File: src/rtl/hazard_ctrl.sv
// ID-stage data-hazard controller: shadow EXE/MEM destination tracking, operand forwarding selects,
// load-use stall, ID/EXE bubble control and a saturating stall counter. Define HAZARD_FWD_EN to enable forwarding.
module hazard_ctrl (
  input  logic        clk,
  input  logic        clrn,
  input  logic [4:0]  id_rs,
  input  logic [4:0]  id_rt,
  input  logic        id_use_rs,
  input  logic        id_use_rt,
  input  logic [4:0]  id_rn,
  input  logic        id_wreg,
  input  logic        id_m2reg,
  input  logic        id_flush,
  output logic        stall,
  output logic        kill,
  output logic [1:0]  fwda,
  output logic [1:0]  fwdb,
  output logic [31:0] stall_cnt
);

`ifdef HAZARD_FWD_EN
  localparam bit FWD_EN = 1'b1;
`else
  localparam bit FWD_EN = 1'b0;
`endif

  localparam logic [1:0] SEL_RF     = 2'b00;
  localparam logic [1:0] SEL_EX_ALU = 2'b01;
  localparam logic [1:0] SEL_MM_ALU = 2'b10;
  localparam logic [1:0] SEL_MM_LD  = 2'b11;

  // Shadow copy of the destination fields held in ID/EXE and EXE/MEM.
  logic [4:0]  ex_rn;
  logic        ex_wreg;
  logic        ex_m2reg;
  logic [4:0]  mm_rn;
  logic        mm_wreg;
  logic        mm_m2reg;
  logic [31:0] cnt_q;

  logic        a_ex;
  logic        a_mm;
  logic        b_ex;
  logic        b_mm;
  logic        load_use;
  logic        any_match;
  logic        stall_req;
  logic [1:0]  sel_a;
  logic [1:0]  sel_b;

  // Register 0 is hard-wired, so it never produces a dependency.
  assign a_ex = id_use_rs & ex_wreg & (ex_rn == id_rs) & (id_rs != 5'd0);
  assign a_mm = id_use_rs & mm_wreg & (mm_rn == id_rs) & (id_rs != 5'd0);
  assign b_ex = id_use_rt & ex_wreg & (ex_rn == id_rt) & (id_rt != 5'd0);
  assign b_mm = id_use_rt & mm_wreg & (mm_rn == id_rt) & (id_rt != 5'd0);

  assign load_use  = (a_ex | b_ex) & ex_m2reg;
  assign any_match = a_ex | a_mm | b_ex | b_mm;

  function automatic logic [1:0] fwd_sel(input logic m_ex, input logic m_mm, input logic mm_load);
    logic [1:0] sel;
    sel = SEL_RF;
    if (m_ex)
      sel = SEL_EX_ALU;
    else if (m_mm)
      sel = mm_load ? SEL_MM_LD : SEL_MM_ALU;
    return sel;
  endfunction

  assign sel_a = fwd_sel(a_ex, a_mm, mm_m2reg);
  assign sel_b = fwd_sel(b_ex, b_mm, mm_m2reg);

  // Without forwarding, every in-flight producer must drain past MEM before the consumer proceeds.
  always_comb begin
    stall_req = 1'b0;
    fwda      = SEL_RF;
    fwdb      = SEL_RF;
    if (FWD_EN) begin
      stall_req = load_use;
      if (!load_use) begin
        fwda = sel_a;
        fwdb = sel_b;
      end
    end else begin
      stall_req = any_match;
    end
  end

  // A resolved branch squashes the ID instruction, so there is nothing left to stall for.
  assign stall     = stall_req & ~id_flush;
  assign kill      = stall | id_flush;
  assign stall_cnt = cnt_q;

  always_ff @(posedge clk or negedge clrn) begin
    if (!clrn) begin
      ex_rn    <= 5'd0;
      ex_wreg  <= 1'b0;
      ex_m2reg <= 1'b0;
      mm_rn    <= 5'd0;
      mm_wreg  <= 1'b0;
      mm_m2reg <= 1'b0;
    end else begin
      ex_rn    <= kill ? 5'd0 : id_rn;
      ex_wreg  <= kill ? 1'b0 : id_wreg;
      ex_m2reg <= kill ? 1'b0 : id_m2reg;
      mm_rn    <= ex_rn;
      mm_wreg  <= ex_wreg;
      mm_m2reg <= ex_m2reg;
    end
  end

  always_ff @(posedge clk or negedge clrn) begin
    if (!clrn)
      cnt_q <= 32'd0;
    else if (stall && (cnt_q != 32'hFFFF_FFFF))
      cnt_q <= cnt_q + 32'd1;
  end

endmodule
File: config.mk
export PLATFORM = ihp-sg13g2
export DESIGN_NAME = hazard_ctrl
export DESIGN_NICKNAME = d
export VERILOG_FILES = /design/src/rtl/hazard_ctrl.sv
export SDC_FILE = /design/constraint.sdc
export NUM_CORES = 1
export LEC_CHECK = 0
export BUFFER_PORTS_ARGS = -buffer_cell sg13g2_buf_2
export CAP_MARGIN = 20
export CORE_ASPECT_RATIO = 1.75
export CORE_MARGIN = 20
export CORE_UTILIZATION = 50
export CTS_CLUSTER_SIZE = 5
export DETAILED_ROUTE_END_ITERATION = 8
export PLACE_DENSITY = 0.86
export SLEW_MARGIN = 20
export SYNTH_ARGS = -nofsm -noshare
export SYNTH_HDL_FRONTEND = slang
export SYNTH_SLANG_ARGS = --single-unit
File: constraint.sdc
create_clock -name clk -period 5.5 [get_ports clk]
set_clock_uncertainty 0.2 [all_clocks]
set_input_delay 1.65 -clock clk [delete_from_list [all_inputs] [get_ports clk]]
set_output_delay 1.65 -clock clk [all_outputs]
set_load 0.01 [all_outputs]
==> qor_table.md, run 1 <==
| Quantity | This run | Unit |
| --- | --- | --- |
| Post-route DRC violation count | 0 | - |
| Average vias per placed instance | 5.81 | - |
| Setup repair after global routing missed its margin | no | - |
| Critical path's largest stage delay | 370 | ps |
| Maximum buffer depth of the clock tree | 2 | - |
| Portion of synthesized cell area occupied by the leading cell type | 55.7 | % |
| Inserted Clock Buffers | 9 | - |
| Category of the worst setup path capture point | output port | - |
| Combinational share of power | 5.2 | % |
| Critical path's most frequent cell | sg13g2_buf_2 | - |
| Buffer count from post-CTS setup fixing | 0 | - |
| Post-cts gate resize count | 0 | - |
| Total Neg Setup Slack | 0 | ps |
| Part of the cycle the worst path needs | 82.8 | % |
| Final weighted congestion in routability-driven placement | 0.492 | - |
| Post-synthesis average cell area | 20.1 | sq um |
| Via count of the first global-routing pass | 1598 | - |
| Sequential element share of the synthesized area | 55.7 | % |
| Family of cells with the greatest summed delay on the critical path | simple AND/OR/NAND/NOR gates | - |
| Power density over the cells | 133 | nW/um^2 |
| Synth warn | 1 | - |
| Transition time at the pin with the least slew margin | 444 | ps |
| Initial DRT Pass Iterations | 4 | - |
| Width of the die | 107 | um |
| Cells traversed along the worst timing path | buf_2 -> or4_1 -> o21ai_1 -> nor2_1 -> nor3_1 -> inv_1 -> buf_2 | - |
| Count of maximum capacitance violations | 0 | - |
| FMAX | 220 | MHz |
| Residual overflow from global routing | 0 | - |
| Total wire length | 7.01 | mm |
| Most area-hungry cell type in the Yosys netlist | sg13g2_dfrbpq_1 | - |
| Post-synthesis simple-gate area fraction | 20.7 | % |
| Fraction of layout instances using a drive strength above 1 | 24.3 | % |
| Count of routing violations after the opening detailed-route iteration | 122 | - |
| Leakage power summed over all cells | 208 | nW |
| Share of the synthesized area in compound gates (AO/OA/AOI/OAI) | 1.64 | % |
| Max-fanout violation count | 0 | - |
| Critical path buffers and inverters | 3 | - |
| Post-detailed-route count of antenna-violating nets | 0 | - |
| Power Total | 607 | uW |
| Number of storage elements in the synthesis netlist | 44 | - |
| Final Hold Vio Count | 0 | - |
| Number of rows created at floorplan | 30 | - |
| Fillers | 394 | - |
| Dominant combinational cell family by area after synthesis | simple AND/OR/NAND/NOR gates | - |
| Setup-violating endpoint count in the final report | 0 | - |
| Share of total power in sequential cells | 73.5 | % |
| Clock latency on the worst-skew pair | 220 | ps |
| Cell internal power dissipation | 518 | uW |
| Vertical die dimension | 156 | um |
| Type of the worst setup path | input port to output port | - |
| Maximum number of pins on one net before global-route repair | 9 | - |
| Synth Instances | 193 | - |
| Number of buffers inserted by hold repair at cts | 0 | - |
| Clock tree root driver cell | sg13g2_buf_4 | - |
| Number of H-tree branching levels | 3 | - |
| Result of the run | completed | - |
| Number of diodes added for antenna fixing | 0 | - |
| Total global-route track usage | 6.07 | % |
| Switching component of the power | 88.6 | uW |
| Final max-slew violation count | 0 | - |
| XOR/XNOR share of the synthesized area | 18.0 | % |
| Cell type of the slowest stage on the worst timing path | sg13g2_nor3_1 | - |
| Number of clock sinks | 44 | - |
| Number of buffers inserted by port buffering | 54 | - |
| Peak fanout along the critical path | 7 | - |
| Launching element type of the critical path | input port | - |
| CTS tree | done | - |
| Effective utilization at floorplan | 51.5 | % |
| Die area | 16700 | sq um |
| Sw Ratio | 14.6 | % |
| Tapcell Cnt | 0 | - |
| Type of the worst min-delay path | flip-flop to flip-flop | - |
| Average wire length per cell after detail routing | 26.1 | um |
| Via total after detailed routing | 1557 | - |
| Part of the total power dissipated in the clock network | 21.3 | % |
| Global-route wire length before repair | 10.6 | mm |
| Total standard cell area after synthesis | 3870 | sq um |
| Multiplexer area fraction after synthesis | 1.41 | % |
| Layout net count | 288 | - |
| Synth area leaders | sg13g2_dfrbpq_1 56%, sg13g2_xnor2_1 12%, sg13g2_xor2_1 6.4% | - |
| Count of distinct cell types in the synthesized netlist | 24 | - |
| Clock edge transition at the registers on the reported setup and hold paths | 40 | ps |
| Relative slew slack | 82.3 | % |
| Core region area | 7510 | sq um |
| Critical path data arrival time | 2700 | ps |
| Antenna violations before repair | 0 | - |
| Num ports | 60 | - |
| WP data required | 3650 | ps |
| Half-perimeter wire length after detailed placement | 5.75 | mm |
| Synthesis-to-finish area growth | 17.6 | % |
| Shortest clock period the worst path allows after layout | 4550 | ps |
| Largest vdd supply drop | 1.03 | mV |
layout by cell type (no fill, tap or decap), types with 2 or more instances in the layout:
master,synthesis,routed
sg13g2_mux2_1,3,3
sg13g2_o21ai_1,3,3
sg13g2_tielo,1,4
sg13g2_nand3_1,16,16
sg13g2_buf_1,5,13
sg13g2_or4_1,2,2
sg13g2_inv_1,3,7
sg13g2_and4_1,7,7
sg13g2_buf_2,2,54
sg13g2_nand4_1,10,10
sg13g2_xnor2_1,31,31
sg13g2_or3_1,2,2
sg13g2_nor4_1,5,5
sg13g2_and2_1,18,18
sg13g2_and3_1,4,4
sg13g2_nand2_1,12,12
sg13g2_xor2_1,17,17
sg13g2_a22oi_1,2,2
sg13g2_buf_4,0,9
sg13g2_nor2_1,2,2
sg13g2_dfrbpq_1,44,44
registers in the layout, summed over array words and instances (netlist names):
signal / flops
ex_wreg: 1
mm_rn: 5
ex_rn: 5
stall_cnt: 32
mm_wreg: 1
stage by stage:
step | utilization [%] | setup slack (ps) | area [sq um] | cells | hold WS (ps)
floorplan | - | 1310 | 3890 | 196 | 0.615
global placement | 58.6 | 960 | 4400 | 255 | 6.82
detailed placement | 58.6 | 939 | 4400 | 255 | 10.8
CTS | 60.6 | 932 | 4550 | 268 | 22.4
global route | 60.6 | 835 | 4550 | 268 | 30.0
finish | 60.6 | 946 | 4550 | 268 | 20.4
routing by layer:
layer   routed length [um]  part of all wire, %  track usage, %
Metal5                   0                    0               0
Metal4                  55                 0.79               0
Metal2                4270                   61            17.7
Metal3                2680                   38            7.85
final timing paths:
| path | startpoint | endpoint | slack, ps | depth (start not counted) |
|---|---|---|---|---|
| max | id_rs[3] | kill | 950 | 7 |
| min | ex_wreg | mm_wreg | 20 | 0 |
| max reg2reg | stall_cnt[2] | stall_cnt[3] | 3550 | 9 |
| min reg2reg | ex_wreg | mm_wreg | 20 | 0 |
| max in group asynchronous | clrn | mm_rn[4] | 2810 | 5 |
| min in group asynchronous | clrn | stall_cnt[23] | 1430 | 1 |
layout make-up:
type / count / area (sq um) / area share [%]
flip-flops and latches: 44 / 2160 / 47.3
multi-input cells: 137 / 1610 / 35.5
repair buffers: 67 / 584 / 12.8
clock buffers: 9 / 131 / 2.87
tie cells: 4 / 29.0 / 0.638
clock inverters: 4 / 21.8 / 0.478
inverters: 3 / 16.3 / 0.359
kinds of logic (layout without fill, tap and decap cells):
group	after synthesis	after routing
XOR/XNOR	48	48
AO/OA/AOI/OAI	6	6
other	1	4
flip-flops	44	44
buffers and inverters	11	83
AND/OR/NAND/NOR	80	80
multiplexers	3	3
power groups by stage:
stage	clock [mW]	sequential [mW]	combinational [mW]
final	0.130	0.446	0.0313
after global routing	0.144	0.446	0.0341
after CTS	0.134	0.446	0.0313
after detailed placement	0	0.452	0.0314
after global placement	0	0.452	0.0305
after floorplan	0	0.452	0.0133
synthesized netlist by cell type, drive strengths merged:
| cell type | instances |
|---|---|
| and2 | 19 |
| xnor2 | 31 |
| tielo | 1 |
| and4 | 7 |
| nor4 | 5 |
| nand4 | 10 |
| nand2 | 12 |
| or4 | 2 |
| or3 | 2 |
| xor2 | 17 |
| dfrbpq | 44 |
| and3 | 4 |
| nor2 | 2 |
| a21oi | 1 |
| mux2 | 3 |
| buf | 8 |
| nor3 | 1 |
| a22oi | 2 |
| o21ai | 3 |
| nand3 | 16 |
| inv | 3 |
Power figures use the tool's default switching activity.
==> inputs of run 2 (changes only) <==
CORE_UTILIZATION = 48   (was 50)
clock period = 4.15 ns   (was 5.5 ns; I/O delays follow)
==> run 2 against run 1 <==
Sequential share of layout area is the same; via count is essentially flat; die area increased by 2.8%.
==> qor_table.md, run 2 (synthesis results as in run 1) <==
| Quantity | This run | Unit | Change |
| --- | --- | --- | --- |
| Result of the run | completed | - | unchanged |
| Final Hold Vio Count | 0 | - | unchanged |
| Power Total | 804 | uW | was 607 uW |
| Metal4 wire length | 141 | um | was 55 um |
| Synthesis-to-finish area growth | 17.6 | % | unchanged |
| Post-detailed-route count of antenna-violating nets | 0 | - | unchanged |
| Core region area | 7670 | sq um | was 7510 sq um |
| FMAX | 272 | MHz |  |
| Num ports | 60 | - | unchanged |
| Total Neg Setup Slack | 0 | ps | unchanged |
| Source of the worst hold timing path | ex_wreg | - | unchanged |
| Worst setup path start | id_rt[1] | - | was id_rs[3] |
| Type of the worst setup path | input port to output port | - | unchanged |
| Maximum number of pins on one net before global-route repair | 9 | - | unchanged |
| Effective utilization at floorplan | 50.4 | % | was 51.5% |
| Final max-slew violation count | 0 | - | unchanged |
| Width of the die | 108 | um | was 107 um |
| Residual overflow from global routing | 0 | - | unchanged |
| Critical path data arrival time | 2240 | ps | was 2700 ps |
| DP Cell Count | 255 | - | unchanged |
| Final instance count without filler cells | 268 | - | unchanged |
| Antenna violations before repair | 0 | - | unchanged |
| Power density over the cells | 177 | nW/um^2 | was 133 nW/um^2 |
| Critical path's largest stage delay | 240 | ps | was 370 ps |
| Clock latency on the worst-skew pair | 230 | ps | was 220 ps |
| WP data required | 2700 | ps | was 3650 ps |
| Relative slew slack | 91.2 | % | was 82.3% |
| Peak fanout along the critical path | 5 | - | was 7 |
| Fraction of layout instances using a drive strength above 1 | 24.3 | % | unchanged |
| Post-cts gate resize count | 0 | - | unchanged |
| Number of rows created at floorplan | 30 | - | unchanged |
| Post-route DRC violation count | 0 | - | unchanged |
| Critical register-to-register path startpoint | stall_cnt[2] | - | unchanged |
| Total wire length | 7.10 | mm | was 7.01 mm |
| Count of routing violations after the opening detailed-route iteration | 100 | - | was 122 |
| Cell type of the slowest stage on the worst timing path | sg13g2_nor4_1 | - | was sg13g2_nor3_1 |
| Maximum buffer depth of the clock tree | 2 | - | unchanged |
| Leakage power summed over all cells | 218 | nW | was 208 nW |
| Die area | 17100 | sq um | was 16700 sq um |
| Placed cell area | 4400 | sq um | unchanged |
| Metal2 wire length | 4.34 | mm | was 4.27 mm |
| Most frequent standard cell in the layout excluding fill and tap cells | sg13g2_buf_2 | - | unchanged |
| Critical path's most frequent cell | sg13g2_buf_2 | - | unchanged |
| Number of clock sinks | 44 | - | unchanged |
| Inserted Clock Buffers | 9 | - | unchanged |
| Clock tree root driver cell | sg13g2_buf_4 | - | unchanged |
| Layout net count | 288 | - | unchanged |
| Family of cells with the greatest summed delay on the critical path | simple AND/OR/NAND/NOR gates | - | unchanged |
| Largest vdd supply drop | 3.55 | mV | was 1.03 mV |
| Type of the worst min-delay path | flip-flop to flip-flop | - | unchanged |
| Category of the worst setup path capture point | output port | - | unchanged |
| Critical path buffers and inverters | 2 | - | was 3 |
| Number of flip-flops under the largest register name | 32 | - | unchanged |
| Total global-route track usage | 5.95 | % | was 6.07% |
| Tapcell Cnt | 0 | - | unchanged |
| Initial DRT Pass Iterations | 4 | - | unchanged |
| Average wire length per cell after detail routing | 26.5 | um | was 26.1 um |
| Global-route wire length before repair | 10.8 | mm | was 10.6 mm |
| Commonest cells after routing, fill and taps aside | 54 x sg13g2_buf_2, 44 x sg13g2_dfrbpq_1, 31 x sg13g2_xnor2_1, 18 x sg13g2_and2_1, 17 x sg13g2_xor2_1 | - | unchanged |
| Part of the cycle the worst path needs | 88.7 | % |  |
| Via total after detailed routing | 1558 | - | was 1557 |
| Number of diodes added for antenna fixing | 0 | - | unchanged |
| Buffer count from post-CTS setup fixing | 0 | - | unchanged |
| Number of H-tree branching levels | 3 | - | unchanged |
| Via count of the first global-routing pass | 1605 | - | was 1598 |
| Vertical die dimension | 159 | um | was 156 um |
| Wire length on Metal3 | 2.62 | mm | was 2.68 mm |
| Transition time at the pin with the least slew margin | 220 | ps | was 444 ps |
| Launching element type of the critical path | input port | - | unchanged |
| Core Util, Final | 59.3 | % | was 60.6% |
| Max-fanout violation count | 0 | - | unchanged |
| Shortest clock period the worst path allows after layout | 3680 | ps |  |
| Half-perimeter wire length after detailed placement | 5.82 | mm | was 5.75 mm |
| Clock edge transition at the registers on the reported setup and hold paths | 40 | ps | about the same |
| Average vias per placed instance | 5.81 | - | about the same |
| Count of maximum capacitance violations | 0 | - | unchanged |
| Final weighted congestion in routability-driven placement | 0.505 | - | was 0.492 |
| Cells traversed along the worst timing path | buf_2 -> xor2_1 -> nor4_1 -> a22oi_1 -> or3_1 -> nand2_1 -> buf_2 | - | was buf_2 -> or4_1 -> o21ai_1 -> nor2_1 -> nor3_1 -> inv_1 -> buf_2 |
| Setup-violating endpoint count in the final report | 0 | - | unchanged |
| Number of buffers inserted by hold repair at cts | 0 | - | unchanged |
| Setup repair after global routing missed its margin | no | - | unchanged |
| Post-route design area | 4550 | sq um | unchanged |
| Number of buffers inserted by port buffering | 54 | - | unchanged |
| CTS tree | done | - | unchanged |
[run 2: cell counts in the layout (fill, tap and decap cells not counted)]
No cell type changed its count.
[run 2: through the flow]
stage               setup WS, ps  hold WS [ps]
global placement             523          7.42
global route                 417          28.7
detailed placement           487          10.7
floorplan                    774         0.615
finish                       467          24.0
CTS                          484          22.3
[run 2: worst reg2reg max path, stage delays in order (launching register included)]
cell and delay [ps]:
sg13g2_dfrbpq_1 220, sg13g2_and4_1 200, sg13g2_and4_1 260, sg13g2_nand4_1 160
sg13g2_nor4_1 230, sg13g2_a21oi_2 100, sg13g2_buf_1 160, sg13g2_buf_1 140
sg13g2_nand3_1 70, sg13g2_xnor2_1 90
[run 2: area by class of cell]
cell class | count | area, sq um
fill | 406 | 3120
sequential | 44 | 2160
clock buffer | 9 | 131
timing repair buffer | 67 | 584
clock inverter | 4 | 21.8
tie | 4 | 29.0
multi-input combinational | 137 | 1610
inverter | 3 | 16.3
[run 2: report_power, final]
group	internal [mW]	total (mW)	switching, mW
Clock	0.0824	0.172	0.0891
Sequential	0.584	0.591	0.00698
Combinational	0.0203	0.0413	0.0210
Total	0.687	0.804	0.117
[run 2: metal layers]
layer | share of wire, % | track usage, %
Metal2 | 61 | 17.1
Metal3 | 37 | 7.54
Metal4 | 2.0 | 0
Metal5 | 0 | 0
[run 2: final timing paths]
path	endpoint	slack, ps	cells after the start
min reg2reg	mm_wreg	20	0
max reg2reg	stall_cnt[8]	2210	9
max in group asynchronous	stall_cnt[19]	2170	3
max	stall	470	7
min in group asynchronous	stall_cnt[10]	1060	1
min	mm_wreg	20	0
==> inputs of run 3 (changes only) <==
==> constraint.sdc (replaced) <==
create_clock -name clk -period 4.15 [get_ports clk]
set_clock_uncertainty 0.2 [all_clocks]
set_input_delay 0.83 -clock clk [delete_from_list [all_inputs] [get_ports clk]]
set_output_delay 0.83 -clock clk [all_outputs]
set_load 0.01 [all_outputs]
==> run 3 against run 2 <==
Register-to-register slack gained 30 ps; largest power group unchanged; sequential power is essentially flat; worst hold slack gained 8.4 ps; sequential share of layout area grew 0.076 points; total power grew 0.20%; via count grew 1.9%; combinational power is essentially flat; sequential cell count is the same; setup slack gained 780 ps; non-clock buffer count shrank 1; cell area shrank 0.16%.
==> qor_table.md, run 3 (synthesis results as in run 1) <==
| Quantity | This run | Unit | Change |
| --- | --- | --- | --- |
| Core region area | 7670 | sq um | unchanged |
| Antenna violations before repair | 0 | - | unchanged |
| Critical path's most frequent cell | sg13g2_buf_2 | - | unchanged |
| Maximum number of pins on one net before global-route repair | 9 | - | unchanged |
| Source of the worst hold timing path | ex_wreg | - | unchanged |
| Fraction of layout instances using a drive strength above 1 | 24.3 | % | about the same |
| Synthesis-to-finish area growth | 17.4 | % | was 17.6% |
| Clock latency on the worst-skew pair | 230 | ps | about the same |
| Num ports | 60 | - | unchanged |
| DP Cell Count | 254 | - | was 255 |
| Number of flip-flops under the largest register name | 32 | - | unchanged |
| Clock tree root driver cell | sg13g2_buf_4 | - | unchanged |
| Critical register-to-register path startpoint | stall_cnt[2] | - | unchanged |
| Placed cell area | 4390 | sq um | was 4400 sq um |
| Category of the worst setup path capture point | output port | - | unchanged |
| Setup-violating endpoint count in the final report | 0 | - | unchanged |
| Count of routing violations after the opening detailed-route iteration | 84 | - | was 100 |
| Critical path's largest stage delay | 360 | ps | was 240 ps |
| Total Neg Setup Slack | 0 | ps | unchanged |
| Worst setup path start | id_rs[3] | - | was id_rt[1] |
| Result of the run | completed | - | unchanged |
| Total wire length | 7.16 | mm | was 7.10 mm |
| Wire length on Metal3 | 2.66 | mm | was 2.62 mm |
| Number of clock sinks | 44 | - | unchanged |
| Type of the worst min-delay path | flip-flop to flip-flop | - | unchanged |
| Number of rows created at floorplan | 30 | - | unchanged |
| CTS tree | done | - | unchanged |
| Die area | 17100 | sq um | unchanged |
| Residual overflow from global routing | 0 | - | unchanged |
| Placement Setup Slack | 1230 | ps | was 487 ps |
| Number of diodes added for antenna fixing | 0 | - | unchanged |
| Final weighted congestion in routability-driven placement | 0.505 | - | unchanged |
| Final instance count without filler cells | 267 | - | was 268 |
| Via total after detailed routing | 1588 | - | was 1558 |
| Inserted Clock Buffers | 9 | - | unchanged |
| Average vias per placed instance | 5.95 | - | was 5.81 |
| Final Worst Setup Slack | 1250 | ps | was 467 ps |
| Most frequent standard cell in the layout excluding fill and tap cells | sg13g2_buf_2 | - | unchanged |
| Number of buffers inserted by port buffering | 54 | - | unchanged |
| Transition time at the pin with the least slew margin | 424 | ps | was 220 ps |
| Tapcell Cnt | 0 | - | unchanged |
| Commonest cells after routing, fill and taps aside | 54 x sg13g2_buf_2, 44 x sg13g2_dfrbpq_1, 31 x sg13g2_xnor2_1, 18 x sg13g2_and2_1, 17 x sg13g2_xor2_1 | - | unchanged |
| Critical path data arrival time | 1870 | ps | was 2240 ps |
| Relative slew slack | 83.1 | % | was 91.2% |
| Post-route DRC violation count | 0 | - | unchanged |
| Clock edge transition at the registers on the reported setup and hold paths | 40 | ps | about the same |
| Number of buffers inserted by hold repair at cts | 0 | - | unchanged |
| Post-detailed-route count of antenna-violating nets | 0 | - | unchanged |
| Via count of the first global-routing pass | 1677 | - | was 1605 |
| Power density over the cells | 177 | nW/um^2 | about the same |
| Initial DRT Pass Iterations | 4 | - | unchanged |
| Part of the cycle the worst path needs | 69.9 | % | was 88.7% |
| Power Total | 806 | uW | was 804 uW |
| Sequential Area | 2160 | sq um | unchanged |
| Setup repair after global routing missed its margin | no | - | unchanged |
| Half-perimeter wire length after detailed placement | 5.82 | mm | about the same |
| Count of maximum capacitance violations | 0 | - | unchanged |
| Width of the die | 108 | um | unchanged |
| Total global-route track usage | 6.21 | % | was 5.95% |
| Post-cts gate resize count | 0 | - | unchanged |
| Worst hold margin | 32.3 | ps | was 24.0 ps |
| Final Hold Vio Count | 0 | - | unchanged |
| Metal2 wire length | 4.32 | mm | was 4.34 mm |
| Launching element type of the critical path | input port | - | unchanged |
| Type of the worst setup path | input port to output port | - | unchanged |
| Buffer count from post-CTS setup fixing | 0 | - | unchanged |
| Max-fanout violation count | 0 | - | unchanged |
| Peak fanout along the critical path | 7 | - | was 5 |
| Effective utilization at floorplan | 50.4 | % | unchanged |
| Layout net count | 287 | - | was 288 |
| Average wire length per cell after detail routing | 26.8 | um | was 26.5 um |
| Maximum buffer depth of the clock tree | 2 | - | unchanged |
| Post-route design area | 4550 | sq um | about the same |
| Global-route wire length before repair | 11.1 | mm | was 10.8 mm |
| Cell type of the slowest stage on the worst timing path | sg13g2_nor3_1 | - | was sg13g2_nor4_1 |
| Final max-slew violation count | 0 | - | unchanged |
| Shortest clock period the worst path allows after layout | 2900 | ps | was 3680 ps |
| Metal4 wire length | 176 | um | was 141 um |
| Cells traversed along the worst timing path | buf_2 -> or4_1 -> o21ai_1 -> nor2_1 -> nor3_1 -> inv_1 -> buf_2 | - | was buf_2 -> xor2_1 -> nor4_1 -> a22oi_1 -> or3_1 -> nand2_1 -> buf_2 |
| Core Util, Final | 59.2 | % | was 59.3% |
| WP data required | 3120 | ps | was 2700 ps |
| Multi-input gate area in the final layout | 1610 | sq um | unchanged |
| Largest vdd supply drop | 0.686 | mV | was 3.55 mV |
| Leakage power summed over all cells | 219 | nW | was 218 nW |
| Vertical die dimension | 159 | um | unchanged |
| FMAX | 345 | MHz | was 272 MHz |
| Number of H-tree branching levels | 3 | - | unchanged |
| Fillers | 404 | - | was 406 |
run 3: changes by cell type in the layout (fill, tap and decap cells not counted):
| cell | before | now |
|---|---|---|
| sg13g2_buf_1 | 13 | 12 |
run 3: where the power goes:
group / total (mW) / switching [mW] / internal [mW]
clock network: 0.173 / 0.0904 / 0.0825
registers: 0.592 / 0.00735 / 0.584
logic: 0.0412 / 0.0211 / 0.0201
run 3: worst paths after layout:
check	slack [ps]	endpoint	cells after the start
worst max register to register	2240	stall_cnt[6]	9
worst min-delay path	30	mm_wreg	0
max in group asynchronous	2580	stall_cnt[14]	3
min in group asynchronous	640	stall_cnt[10]	1
worst min register to register	30	mm_wreg	0
worst max-delay path	1250	kill	7
run 3: layout make-up:
type                    instances  share of cell area, %
multi-input cells             137                   35.5
inverters                       3                  0.359
flip-flops and latches         44                   47.4
tie cells                       4                  0.639
repair buffers                 66                   12.7
clock buffers                   9                   2.87
clock inverters                 4                  0.479
run 3: per-layer routing:
| metal | part of all wire, % | GRT usage [%] |
|---|---|---|
| Metal5 | 0 | 0 |
| Metal4 | 2.5 | 0 |
| Metal3 | 37 | 7.98 |
| Metal2 | 60 | 17.7 |
run 3: worst max-delay path: cells and delay by family:
family | cells | cell delay [ps]
buf+inv | 3 | 260
simple gates | 3 | 650
compound gates | 1 | 130
